===== src/rtl/efpga_config_word_decoder.sv =====
// Decodes the 32-bit self-write configuration stream into per-row frame writes and frame strobes.
// Optional idle-abort mid-frame is enabled with `define CONFIG_TIMEOUT_EN.
module efpga_config_word_decoder #(
  parameter int          NUMBER_OF_ROWS     = 4,
  parameter int          FRAME_BITS_PER_ROW = 32,
  parameter int          ROW_SELECT_WIDTH   = 5,
  parameter int          DESYNC_FLAG        = 20,
  parameter logic [31:0] SYNC_WORD          = 32'hFAB0FAB1,
  parameter int          TIMEOUT_CYCLES     = 1_200_000
) (
  input  logic                          clk_system_i,
  input  logic                          reset_i,
  input  logic [31:0]                   write_data_i,
  input  logic                          write_strobe_i,
  output logic [31:0]                   frame_address_o,
  output logic [FRAME_BITS_PER_ROW-1:0] frame_data_o,
  output logic [ROW_SELECT_WIDTH-1:0]   row_select_o,
  output logic                          local_strobe_o,
  output logic                          long_frame_strobe_o,
  output logic                          synced_o,
  output logic                          error_o
);

  localparam int RW = $clog2(NUMBER_OF_ROWS + 1);
  localparam logic [RW-1:0] ROW_LAST = RW'(NUMBER_OF_ROWS - 1);

  typedef enum logic [1:0] {IDLE, ADDR, DATA} state_t;

  state_t        state, state_nxt;
  logic [RW-1:0] row_cnt;
  logic          is_sync, take_addr, take_data, desync, last_word, last_pend;
  logic          timeout;

  assign is_sync = write_strobe_i && (write_data_i == SYNC_WORD);

`ifdef CONFIG_TIMEOUT_EN
  localparam int TW = $clog2(TIMEOUT_CYCLES + 1);
  localparam logic [TW-1:0] TO_LAST = TW'(TIMEOUT_CYCLES - 1);
  logic [TW-1:0] to_cnt;

  // Counts consecutive strobe-less cycles spent in DATA.
  always_ff @(posedge clk_system_i) begin
    if (reset_i || state != DATA || write_strobe_i) to_cnt <= '0;
    else                                            to_cnt <= to_cnt + 1'b1;
  end

  assign timeout = (state == DATA) && !write_strobe_i && (to_cnt == TO_LAST);
`else
  assign timeout = 1'b0;
`endif

  always_ff @(posedge clk_system_i) begin
    if (reset_i) state <= IDLE;
    else         state <= state_nxt;
  end

  // Sync word takes priority everywhere, including over the desync bit it happens to carry.
  always_comb begin
    state_nxt = state;
    take_addr = 1'b0;
    take_data = 1'b0;
    desync    = 1'b0;
    last_word = 1'b0;
    if (timeout) begin
      state_nxt = IDLE;
    end else if (write_strobe_i) begin
      case (state)
        IDLE: if (is_sync) state_nxt = ADDR;
        ADDR: begin
          if (is_sync) begin
            state_nxt = ADDR;
          end else if (write_data_i[DESYNC_FLAG]) begin
            desync    = 1'b1;
            state_nxt = IDLE;
          end else begin
            take_addr = 1'b1;
            state_nxt = DATA;
          end
        end
        DATA: begin
          if (is_sync) begin
            state_nxt = ADDR;
          end else begin
            take_data = 1'b1;
            if (row_cnt == ROW_LAST) begin
              last_word = 1'b1;
              state_nxt = ADDR;
            end
          end
        end
        default: state_nxt = IDLE;
      endcase
    end
  end

  always_ff @(posedge clk_system_i) begin
    if (reset_i) begin
      row_cnt             <= '0;
      frame_address_o     <= '0;
      frame_data_o        <= '0;
      row_select_o        <= '0;
      local_strobe_o      <= 1'b0;
      long_frame_strobe_o <= 1'b0;
      last_pend           <= 1'b0;
      synced_o            <= 1'b0;
      error_o             <= 1'b0;
    end else begin
      local_strobe_o      <= take_data;
      last_pend           <= last_word;
      long_frame_strobe_o <= last_pend;
      synced_o            <= (state_nxt != IDLE);
      if (is_sync) row_cnt <= '0;
      if (take_addr) begin
        frame_address_o <= write_data_i;
        row_cnt         <= '0;
      end
      if (take_data) begin
        frame_data_o <= FRAME_BITS_PER_ROW'(write_data_i);
        row_select_o <= ROW_SELECT_WIDTH'(row_cnt + RW'(1));
        row_cnt      <= row_cnt + RW'(1);
      end
      if (desync || timeout) row_select_o <= '0;
      if (timeout) error_o <= 1'b1;
    end
  end

endmodule

===== config.mk =====
export PLATFORM = asap7
export DESIGN_NAME = efpga_config_word_decoder
export DESIGN_NICKNAME = d
export VERILOG_FILES = /design/src/rtl/efpga_config_word_decoder.sv
export SDC_FILE = /design/constraint.sdc
export NUM_CORES = 1
export LEC_CHECK = 0
export BUFFER_PORTS_ARGS = -buffer_cell BUFx4_ASAP7_75t_R
export CAP_MARGIN = 20
export CORE_UTILIZATION = 45
export CORNER = BC
export DETAILED_ROUTE_END_ITERATION = 10
export PLACE_DENSITY = 0.71
export SETUP_SLACK_MARGIN = 15.0
export SYNTH_ARGS = -nofsm -noshare
export SYNTH_HDL_FRONTEND = slang
export SYNTH_SLANG_ARGS = --single-unit

===== constraint.sdc =====
# times in ps, capacitances in fF
create_clock -name clk_system_i -period 215 [get_ports clk_system_i]
set_input_delay 21.5 -clock clk_system_i [delete_from_list [all_inputs] [get_ports clk_system_i]]
set_output_delay 21.5 -clock clk_system_i [all_outputs]
set_load 10 [all_outputs]

==> results of run 1 <==
==> cells by family (layout without fill, tap and decap cells) <==
logic type,count (synthesis),in the layout
other,1,2
and+or+nand+nor,72,72
buffers and inverters,116,253
AOI/OAI and AO/OA,113,113
DFF,77,77
==> cell type report <==
| cell class | count | area [sq um] | area share |
|---|---|---|---|
| sequential | 77 | 22.5 | 0.352 |
| clock buffer | 12 | 1.56 | 0.0245 |
| clock inverter | 4 | 0.292 | 0.00457 |
| tie | 2 | 0.0875 | 0.00137 |
| multi-input combinational | 185 | 19.1 | 0.299 |
| tap | 74 | 2.16 | 0.0338 |
| timing repair buffer | 150 | 14.3 | 0.224 |
| inverter | 87 | 3.82 | 0.0599 |
==> how the worst max path moves through the flow <==
stage / start / endpoint / cells past startpoint
2_1_floorplan: write_data_i[14] / row_select_o[1] / 7
3_3_place_gp: write_data_i[14] / row_select_o[1] / 8
3_5_place_dp: write_data_i[14] / row_select_o[1] / 8
4_1_cts: state[0] / frame_address_o[0] / 5
5_1_grt: state[0] / frame_address_o[0] / 5
6_report: state[0] / frame_address_o[29] / 5
==> layer usage <==
layer,wire length [um],global-route usage,up-vias
M7,0,0,-
M6,0,0,0
M5,51,0.0382,0
M4,117,0.0308,63
M3,466,0.158,250
M2,435,0.208,1998
M1,-,-,1499
==> per-stage QoR <==
| step | std cells | hold slack [ps] | worst slack, ps | power, mW |
|---|---|---|---|---|
| finish | 591 | 5.00 | 23.9 | 1.11 |
| floorplan | 380 | 32.6 | 28.9 | 0.675 |
| global route | 591 | 2.20 | 21.4 | 1.13 |
| detailed placement | 543 | 33.3 | 6.96 | 0.726 |
| global placement | 543 | 33.1 | 8.05 | 0.726 |
| CTS | 591 | 1.64 | 29.4 | 1.11 |
==> power groups by stage <==
stage	Combinational, mW	Sequential, mW	Clock (mW)
2_1_floorplan	0.0972	0.578	0
3_3_place_gp	0.148	0.578	0
3_5_place_dp	0.148	0.578	0
4_1_cts	0.161	0.556	0.392
5_1_grt	0.167	0.557	0.408
6_report	0.161	0.556	0.388
==> state kept, by name, summed over array words and instances, names as in the netlist <==
signal	cells
frame_address_o	32
frame_data_o	32
last_pend	1
local_strobe_o	1
long_frame_strobe_o	1
row_cnt	3
row_select_o	4
state	2
synced_o	1
==> layout by cell type, fill, tap and decap left out, drive strengths merged, types with 2 or more instances in the layout <==
| master | instances |
|---|---|
| NAND2 | 4 |
| OR4 | 2 |
| DFFHQN | 77 |
| AND2 | 4 |
| AND3 | 4 |
| INV | 91 |
| NOR2 | 11 |
| TIELO | 2 |
| OA211 | 67 |
| AOI21 | 2 |
| AO21 | 36 |
| OA21 | 2 |
| AND4 | 6 |
| BUF | 162 |
| OR2 | 37 |
==> worst reg2reg max path: stages, from the launching register on <==
cell,delay [ps]
DFFHQNx1,46
INVx1,17
AND3x1,42
BUFx3,36
AO21x1,23
OA211x2,19
==> impl_metrics.env, run 1 <==
export IMPL_status="completed"
export IMPL_cp_max_fo=20
export IMPL_synth_top_area_share=0.472
export IMPL_cts_root_buf="BUFx2"
export IMPL_comb_power_share=0.146
export IMPL_post_cts_resized=0
export IMPL_area_delta_synth_final_pct=34.0
export IMPL_whs_endpoint="synced_o"
export IMPL_routedWlPerCell_um=1.81
export IMPL_seqPwrFrac=0.503
export IMPL_synthDistinctLibCells=27
export IMPL_hold_violations=0
export IMPL_synth_compound_area_frac=0.260
export IMPL_net_switching_power_mw=0.290
export IMPL_cp_top_family="buffers and inverters"
export IMPL_io_buffers=105
export IMPL_cts_max_path_buffers=2
export IMPL_seq_area_frac_synth=0.472
export IMPL_power_share_clock=0.351
export IMPL_cp_num_buf_inv=2
export IMPL_dieArea_sq_um=151
export IMPL_hold_buffers=32
export IMPL_drcViolationCount=0
export IMPL_ys_warn_count=1
export IMPL_required_ps=254
export IMPL_routed_wl_um=1070
export IMPL_fin_area_sq_um=63.8
export IMPL_drive_above_1_share=0.540
export IMPL_end_kind="flip-flop"
export IMPL_yosys_area_top_type="DFFHQNx1"
export IMPL_path_cells="INVx1, AND3x1, BUFx3, AO21x1, OA211x2"
export IMPL_cts_setup_buffers=0
export IMPL_criticalPathCategory="flip-flop to flip-flop"
export IMPL_synthesis_instances=379
export IMPL_vias_per_cell=6.45
export IMPL_fmax_ghz=5.23
export IMPL_core_sq_um=102
export IMPL_synthTopCellsByArea="DFFHQNx1 (47%), OA211x2 (16%), INVx1 (7.9%)"
export IMPL_placed_area_sq_um=59.6
export IMPL_fin_nets=547
export IMPL_swShare=0.263
export IMPL_synth_seq_cells=77
export IMPL_peakVddDrop_uv=7320
export IMPL_synth_async_sr_flop_share=0
export IMPL_drt_iter0_markers=79
export IMPL_ant_nets=0
export IMPL_clock_latency_ps=47
export IMPL_num_vias=3810
export IMPL_grt_pass1_wl_um=1710
export IMPL_worstHoldStart="reset_i"
export IMPL_grt_total_usage=0.0880
export IMPL_leakagePower_nw=45.7
export IMPL_slew_headroom=0.778
export IMPL_chipWidth_um=12.3
export IMPL_reg2regPathDepth=5
export IMPL_dr_pass1_iters=3
export IMPL_nFillCells=550
export IMPL_power_density_nw_per_um2=17300
export IMPL_rows=37
export IMPL_r2r_start="state[0]"
export IMPL_hold_path_cell_count=3
export IMPL_setup_tns_ps=0
export IMPL_synth_common_cells="INVx1 (86), DFFHQNx1 (77), OA211x2 (67)"
export IMPL_period_needed_ps=191
export IMPL_grt_pass1_vias=3580
export IMPL_hp_class="primary input to flip-flop"
export IMPL_synth_most_common_cell="INVx1"
export IMPL_synth_comb_area_leader="compound AO/OA/AOI/OAI gates"
export IMPL_hpwlAfterDp_um=757
export IMPL_cts_buffers=9
export IMPL_yosys_area_share_simple=0.141
export IMPL_rsz0062_at_grt="false"
export IMPL_antenna_cells=0
export IMPL_yosys_area_share_xor_xnor=0
export IMPL_skew_ps=3.82
export IMPL_clk_pin_slew_ps=29
export IMPL_ios=108
export IMPL_cts_sinks=77
export IMPL_finalMaxSlewViolations=0
export IMPL_synth_adder_area_share=0
export IMPL_start_kind="flip-flop"
export IMPL_initial_core_util=0.467
export IMPL_ys_flop_type="DFFHQNx1"
export IMPL_gp_congestion=0.522
export IMPL_intPower_mw=0.815
export IMPL_avgSynthCellArea_sq_um=0.126
export IMPL_reg2reg_slack_ps=24
export IMPL_slowest_stage="DFFHQNx1"
export IMPL_cts_tree="done"
export IMPL_finalSetupViolCount=0
export IMPL_finish_utilization=0.625
export IMPL_slowest_delay_ps=46
export IMPL_maxCapViolations=0
export IMPL_grt_ovfl_total=0
export IMPL_arrival_ps=230
export IMPL_grt_max_degree=37
export IMPL_fin_crit_sh=0.889
export IMPL_syn_area_sq_um=47.6
export IMPL_die_h_um=12.3
export IMPL_tightest_slew_ps=71.1
export IMPL_htreeDepth=3
export IMPL_rr_endpoint="frame_address_o[29]"
Note: power is estimated with default switching activity, not from simulation.
==> run 2: changes to the inputs <==
- ABC_AREA: not set -> 1
- PLACE_DENSITY: 0.71 -> 0.7
- SLEW_MARGIN: not set -> 20
==> impl_metrics.env, run 2 <==
export IMPL_chipWidth_um=13.3
export IMPL_cts_max_path_buffers=2
export IMPL_grt_total_usage=0.0863
export IMPL_cts_root_buf="BUFx4"
export IMPL_yosys_area_share_xor_xnor=0.00562
export IMPL_reg2regPathDepth=6
export IMPL_setup_tns_ps=0
export IMPL_antenna_cells=0
export IMPL_routed_wl_m4_um=93
export IMPL_reg2reg_slack_ps=22
export IMPL_dieArea_sq_um=176
export IMPL_cts_tree="done"
export IMPL_initial_core_util=0.459
export IMPL_ys_flop_type="DFFHQNx1"
export IMPL_grt_pass1_vias=3998
export IMPL_hp_class="primary input to flip-flop"
export IMPL_ios=108
export IMPL_slew_headroom=0.664
export IMPL_cts_sinks=77
export IMPL_route_m3_wl_um=557
export IMPL_arrival_ps=232
export IMPL_clk_pin_slew_ps=18
export IMPL_drive_above_1_share=0.360
export IMPL_synthTopCellsByArea="DFFHQNx1 (39%), NAND3x1 (10%), AOI21x1 (9.0%)"
export IMPL_placed_area_sq_um=68.7
export IMPL_fin_nets=607
export IMPL_synth_compound_area_frac=0.244
export IMPL_fin_area_sq_um=73.3
export IMPL_synth_common_cells="INVx1 (86), DFFHQNx1 (77), NAND2x1 (54)"
export IMPL_period_needed_ps=193
export IMPL_avgSynthCellArea_sq_um=0.130
export IMPL_rr_endpoint="frame_address_o[4]"
export IMPL_grt_max_degree=39
export IMPL_synthDistinctLibCells=22
export IMPL_syn_area_sq_um=57.1
export IMPL_gp_congestion=0.542
export IMPL_synth_adder_area_share=0
export IMPL_whs_endpoint="state[1]"
export IMPL_drt_iter0_markers=80
export IMPL_peakVddDrop_uv=7480
export IMPL_power_density_nw_per_um2=14400
export IMPL_cts_buffers=9
export IMPL_die_h_um=13.3
export IMPL_fin_crit_sh=0.898
export IMPL_grt_pass1_wl_um=1940
export IMPL_end_kind="flip-flop"
export IMPL_rsz0062_at_grt="false"
export IMPL_core_sq_um=124
export IMPL_maxCapViolations=0
export IMPL_routedWlPerCell_um=1.80
export IMPL_status="completed"
export IMPL_clock_latency_ps=47
export IMPL_required_ps=254
export IMPL_start_kind="flip-flop"
export IMPL_yosys_area_share_simple=0.234
export IMPL_synth_comb_area_leader="compound AO/OA/AOI/OAI gates"
export IMPL_p_total_mw=1.06
export IMPL_r2r_start="state[0]"
export IMPL_yosys_area_top_type="DFFHQNx1"
export IMPL_hold_path_cell_count=4
export IMPL_grt_ovfl_total=0
export IMPL_dr_pass1_iters=2
export IMPL_ant_nets=0
export IMPL_finalSetupViolCount=0
export IMPL_layout_commonest_cell="BUFx4"
export IMPL_area_delta_synth_final_pct=28.4
export IMPL_num_vias=4073
export IMPL_vias_per_cell=6.18
export IMPL_finalMaxSlewViolations=0
export IMPL_cp_max_fo=30
export IMPL_criticalPathCategory="flip-flop to flip-flop"
export IMPL_fmax_ghz=5.18
export IMPL_synth_most_common_cell="INVx1"
export IMPL_synth_seq_cells=77
export IMPL_mostFrequentLayoutCells="BUFx4 (114), INVx1 (85), DFFHQNx1 (77)"
export IMPL_drcViolationCount=0
export IMPL_htreeDepth=3
export IMPL_seq_area_frac_synth=0.393
export IMPL_largestRegisters="frame_address_o (32), frame_data_o (32), row_select_o (4)"
export IMPL_synth_top_area_share=0.393
export IMPL_rows=41
export IMPL_routed_wl_um=1180
export IMPL_ys_warn_count=1
export IMPL_skew_ps=2.63
export IMPL_io_buffers=105
export IMPL_hpwlAfterDp_um=885
export IMPL_wl_m2_um=489
export IMPL_synth_async_sr_flop_share=0
export IMPL_leakagePower_nw=48.2
export IMPL_tightest_slew_ps=107
export IMPL_synthesis_instances=440
export IMPL_worstHoldStart="write_strobe_i"
export IMPL_hold_violations=0
## run 2: cell type report
cell class              instances  area (sq um)
repair buffers                152          14.8
tie cells                       2        0.0875
inverters                      86          3.78
fillers                       660          51.0
well taps                      82          2.39
clock buffers                  15          2.01
flip-flops and latches         77          22.5
multi-input cells             244          27.7
clock inverters                 1        0.0729
## run 2: metal layers
metal	global-route usage	share of wire	up-vias
M7	0	0	-
M6	0	0	0
M5	0.0324	0.036	0
M4	0.0277	0.079	53
M3	0.167	0.47	231
M2	0.196	0.41	2130
M1	-	-	1659
## run 2: worst max path at each step
stage | startpoint | end | slack, ps | cells after the start
finish | state[0] | frame_address_o[4] | 22 | 6
global placement | write_data_i[4] | row_select_o[2] | 29 | 10
global route | state[0] | frame_address_o[3] | 19 | 6
floorplan | state[0] | frame_address_o[22] | 38 | 6
CTS | state[0] | frame_address_o[4] | 28 | 6
detailed placement | state[0] | frame_address_o[7] | 25 | 6
## run 2: cells by family after synthesis
family                    after synthesis
AOI/OAI and AO/OA                     120
xor gates and xnor gates                2
buffers and inverters                 118
DFF                                    77
other                                   1
and+or+nand+nor                       122
## run 2: worst max-delay path, stage by stage (launching register included)
cell      delay [ps]
DFFHQNx1          49
INVx1             20
AND3x1            30
NAND2x2           19
BUFx6f            25
NAND2x1           12
OA211x2           20
## run 2: timing repair
item	in CTS	in global routing
setup endpoints to repair	0	0
resized for setup	0	0
endpoints found under the hold margin	52	3
hold buffers	33	2
setup buffers	0	0
## run 2: per-stage QoR
| stage | setup WS (ps) | hold slack [ps] | cells | utilization |
|---|---|---|---|---|
| finish | 22.0 | 3.88 | 659 | 0.590 |
| global route | 19.5 | 2.70 | 659 | 0.590 |
| CTS | 27.9 | 1.13 | 657 | 0.589 |
| detailed placement | 24.9 | 33.3 | 608 | 0.552 |
| global placement | 28.7 | 33.6 | 608 | 0.552 |
| floorplan | 38.5 | 28.0 | 441 | - |
## run 2: power breakdown
group / leakage, nW / total (mW) / internal (mW) / switching (mW)
clock network: 1.72 / 0.424 / 0.234 / 0.190
logic: 33.8 / 0.0958 / 0.0380 / 0.0577
registers: 12.7 / 0.537 / 0.537 / 0.0000000000174
==> run 3: changes to the inputs <==
- clock period: 215 -> 200 ps (I/O delays scaled with it)
==> impl_metrics.env, run 3 (synthesized netlist as in run 2, its figures left out) <==
export IMPL_regArea_sq_um=22.5
export IMPL_seqPwrFrac=0.498
export IMPL_maxCapViolations=0
export IMPL_whs_endpoint="frame_data_o[4]"
export IMPL_hold_violations=0
export IMPL_core_sq_um=124
export IMPL_die_h_um=13.3
export IMPL_arrival_ps=218
export IMPL_grt_ovfl_total=0
export IMPL_nFillCells=658
export IMPL_leakagePower_nw=49.4
export IMPL_clk_pin_slew_ps=18
export IMPL_dieArea_sq_um=176
export IMPL_mostFrequentLayoutCells="BUFx4 (114), INVx1 (85), DFFHQNx1 (77)"
export IMPL_fin_crit_sh=0.893
export IMPL_comb_power_share=0.090
export IMPL_fmax_ghz=5.60
export IMPL_end_kind="flip-flop"
export IMPL_multiInputGateArea_sq_um=27.7
export IMPL_dp_slack_ps=17.0
export IMPL_ios=108
export IMPL_required_ps=240
export IMPL_r2r_start="state[0]"
export IMPL_vias_per_cell=6.29
export IMPL_peakVddDrop_uv=9390
export IMPL_reg2reg_slack_ps=21
export IMPL_area_delta_synth_final_pct=29.6
export IMPL_num_vias=4174
export IMPL_rows=41
export IMPL_dr_pass1_iters=3
export IMPL_setup_ws_ps=21.4
export IMPL_fin_nets=612
export IMPL_htreeDepth=3
export IMPL_ant_nets=0
export IMPL_power_share_clock=0.412
export IMPL_reg2regPathDepth=6
export IMPL_finalSetupViolCount=0
export IMPL_cts_buffers=9
export IMPL_layout_commonest_cell="BUFx4"
export IMPL_finalMaxSlewViolations=0
export IMPL_routedWlPerCell_um=1.84
export IMPL_start_kind="flip-flop"
export IMPL_period_needed_ps=179
export IMPL_setup_tns_ps=0
export IMPL_grt_total_usage=0.0867
export IMPL_cp_max_fo=30
export IMPL_grt_pass1_vias=4006
export IMPL_swShare=0.240
export IMPL_grt_max_degree=33
export IMPL_initial_core_util=0.459
export IMPL_clock_latency_ps=47
export IMPL_routed_wl_um=1220
export IMPL_drcViolationCount=0
export IMPL_tightest_slew_ps=83.2
export IMPL_rsz0062_at_grt="false"
export IMPL_rr_endpoint="frame_address_o[3]"
export IMPL_antenna_cells=0
export IMPL_hold_path_cell_count=3
export IMPL_cts_max_path_buffers=2
export IMPL_intPower_mw=0.881
export IMPL_cts_root_buf="BUFx4"
export IMPL_skew_ps=2.35
export IMPL_io_buffers=105
export IMPL_power_density_nw_per_um2=15700
export IMPL_cts_sinks=77
export IMPL_largestRegisters="frame_address_o (32), frame_data_o (32), row_select_o (4)"
export IMPL_status="completed"
export IMPL_hpwlAfterDp_um=894
export IMPL_criticalPathCategory="flip-flop to flip-flop"
export IMPL_net_switching_power_mw=0.278
export IMPL_chipWidth_um=13.3
export IMPL_worstHoldStart="reset_i"
export IMPL_fin_hold_ws_ps=1.80
export IMPL_slew_headroom=0.740
export IMPL_cts_tree="done"
export IMPL_drt_iter0_markers=87
export IMPL_drive_above_1_share=0.366
export IMPL_gp_congestion=0.562
export IMPL_grt_pass1_wl_um=1960
export IMPL_hp_class="primary input to flip-flop"
[run 3: cell types whose count changed in the layout (fill, tap and decap cells not counted), sizes merged]
cell  previous run  this run
BUF            167       170
INV             87        89
[run 3: power groups by stage]
stage	clock network, mW	registers, mW	logic (mW)
finish	0.477	0.577	0.105
global route	0.500	0.576	0.109
CTS	0.480	0.577	0.105
detailed placement	0	0.600	0.0903
global placement	0	0.600	0.0900
floorplan	0	0.600	0.0547
[run 3: timing repair]
action / 4_1_cts / 5_1_grt
endpoints found under the hold margin: 63 / 0
hold buffers: 34 / 0
gates resized for setup: 0 / 2
setup endpoints to repair: 0 / 2
setup buffers: 0 / 0
[run 3: metrics by stage]
step	instance area, sq um	total power, mW	utilization	std cells
after detailed placement	69.3	0.690	0.557	614
final	74.1	1.16	0.596	664
after global placement	69.3	0.690	0.557	614
after CTS	73.9	1.16	0.595	664
after global routing	74.1	1.18	0.596	664
after floorplan	57.2	0.654	-	441
[run 3: metal layers]
metal	vias up	share of wire	routed length [um]	global-route usage
M1	1669	-	-	-
M2	2206	0.40	485	0.198
M7	-	0	0	0
M5	0	0.039	48	0.0343
M6	0	0	0	0
M4	50	0.092	112	0.0308
M3	249	0.47	572	0.164
[run 3: layout make-up]
type | instances | share of cell area
multi-input combinational | 244 | 0.375
sequential | 77 | 0.303
clock buffer | 13 | 0.0262
tap | 82 | 0.0323
clock inverter | 3 | 0.00335
timing repair buffer | 157 | 0.208
tie | 2 | 0.00118
inverter | 86 | 0.0510
[run 3: worst max-delay path by stage]
stage | from | endpoint | slack (ps) | cells past startpoint
finish | state[0] | frame_address_o[3] | 21 | 6
global route | state[0] | frame_address_o[3] | 19 | 6
CTS | state[0] | frame_address_o[3] | 22 | 6
detailed placement | write_data_i[24] | frame_data_o[8] | 17 | 10
global placement | write_data_i[24] | frame_data_o[16] | 20 | 10
floorplan | state[0] | frame_address_o[22] | 23 | 6
[run 3: critical path: stages, from the launching register on]
cell and delay, ps:
DFFHQNx1 40, INVx1 16, AND3x1 29, NAND2x2 20, BUFx12f 22, NAND2x1 12
OA211x2 20
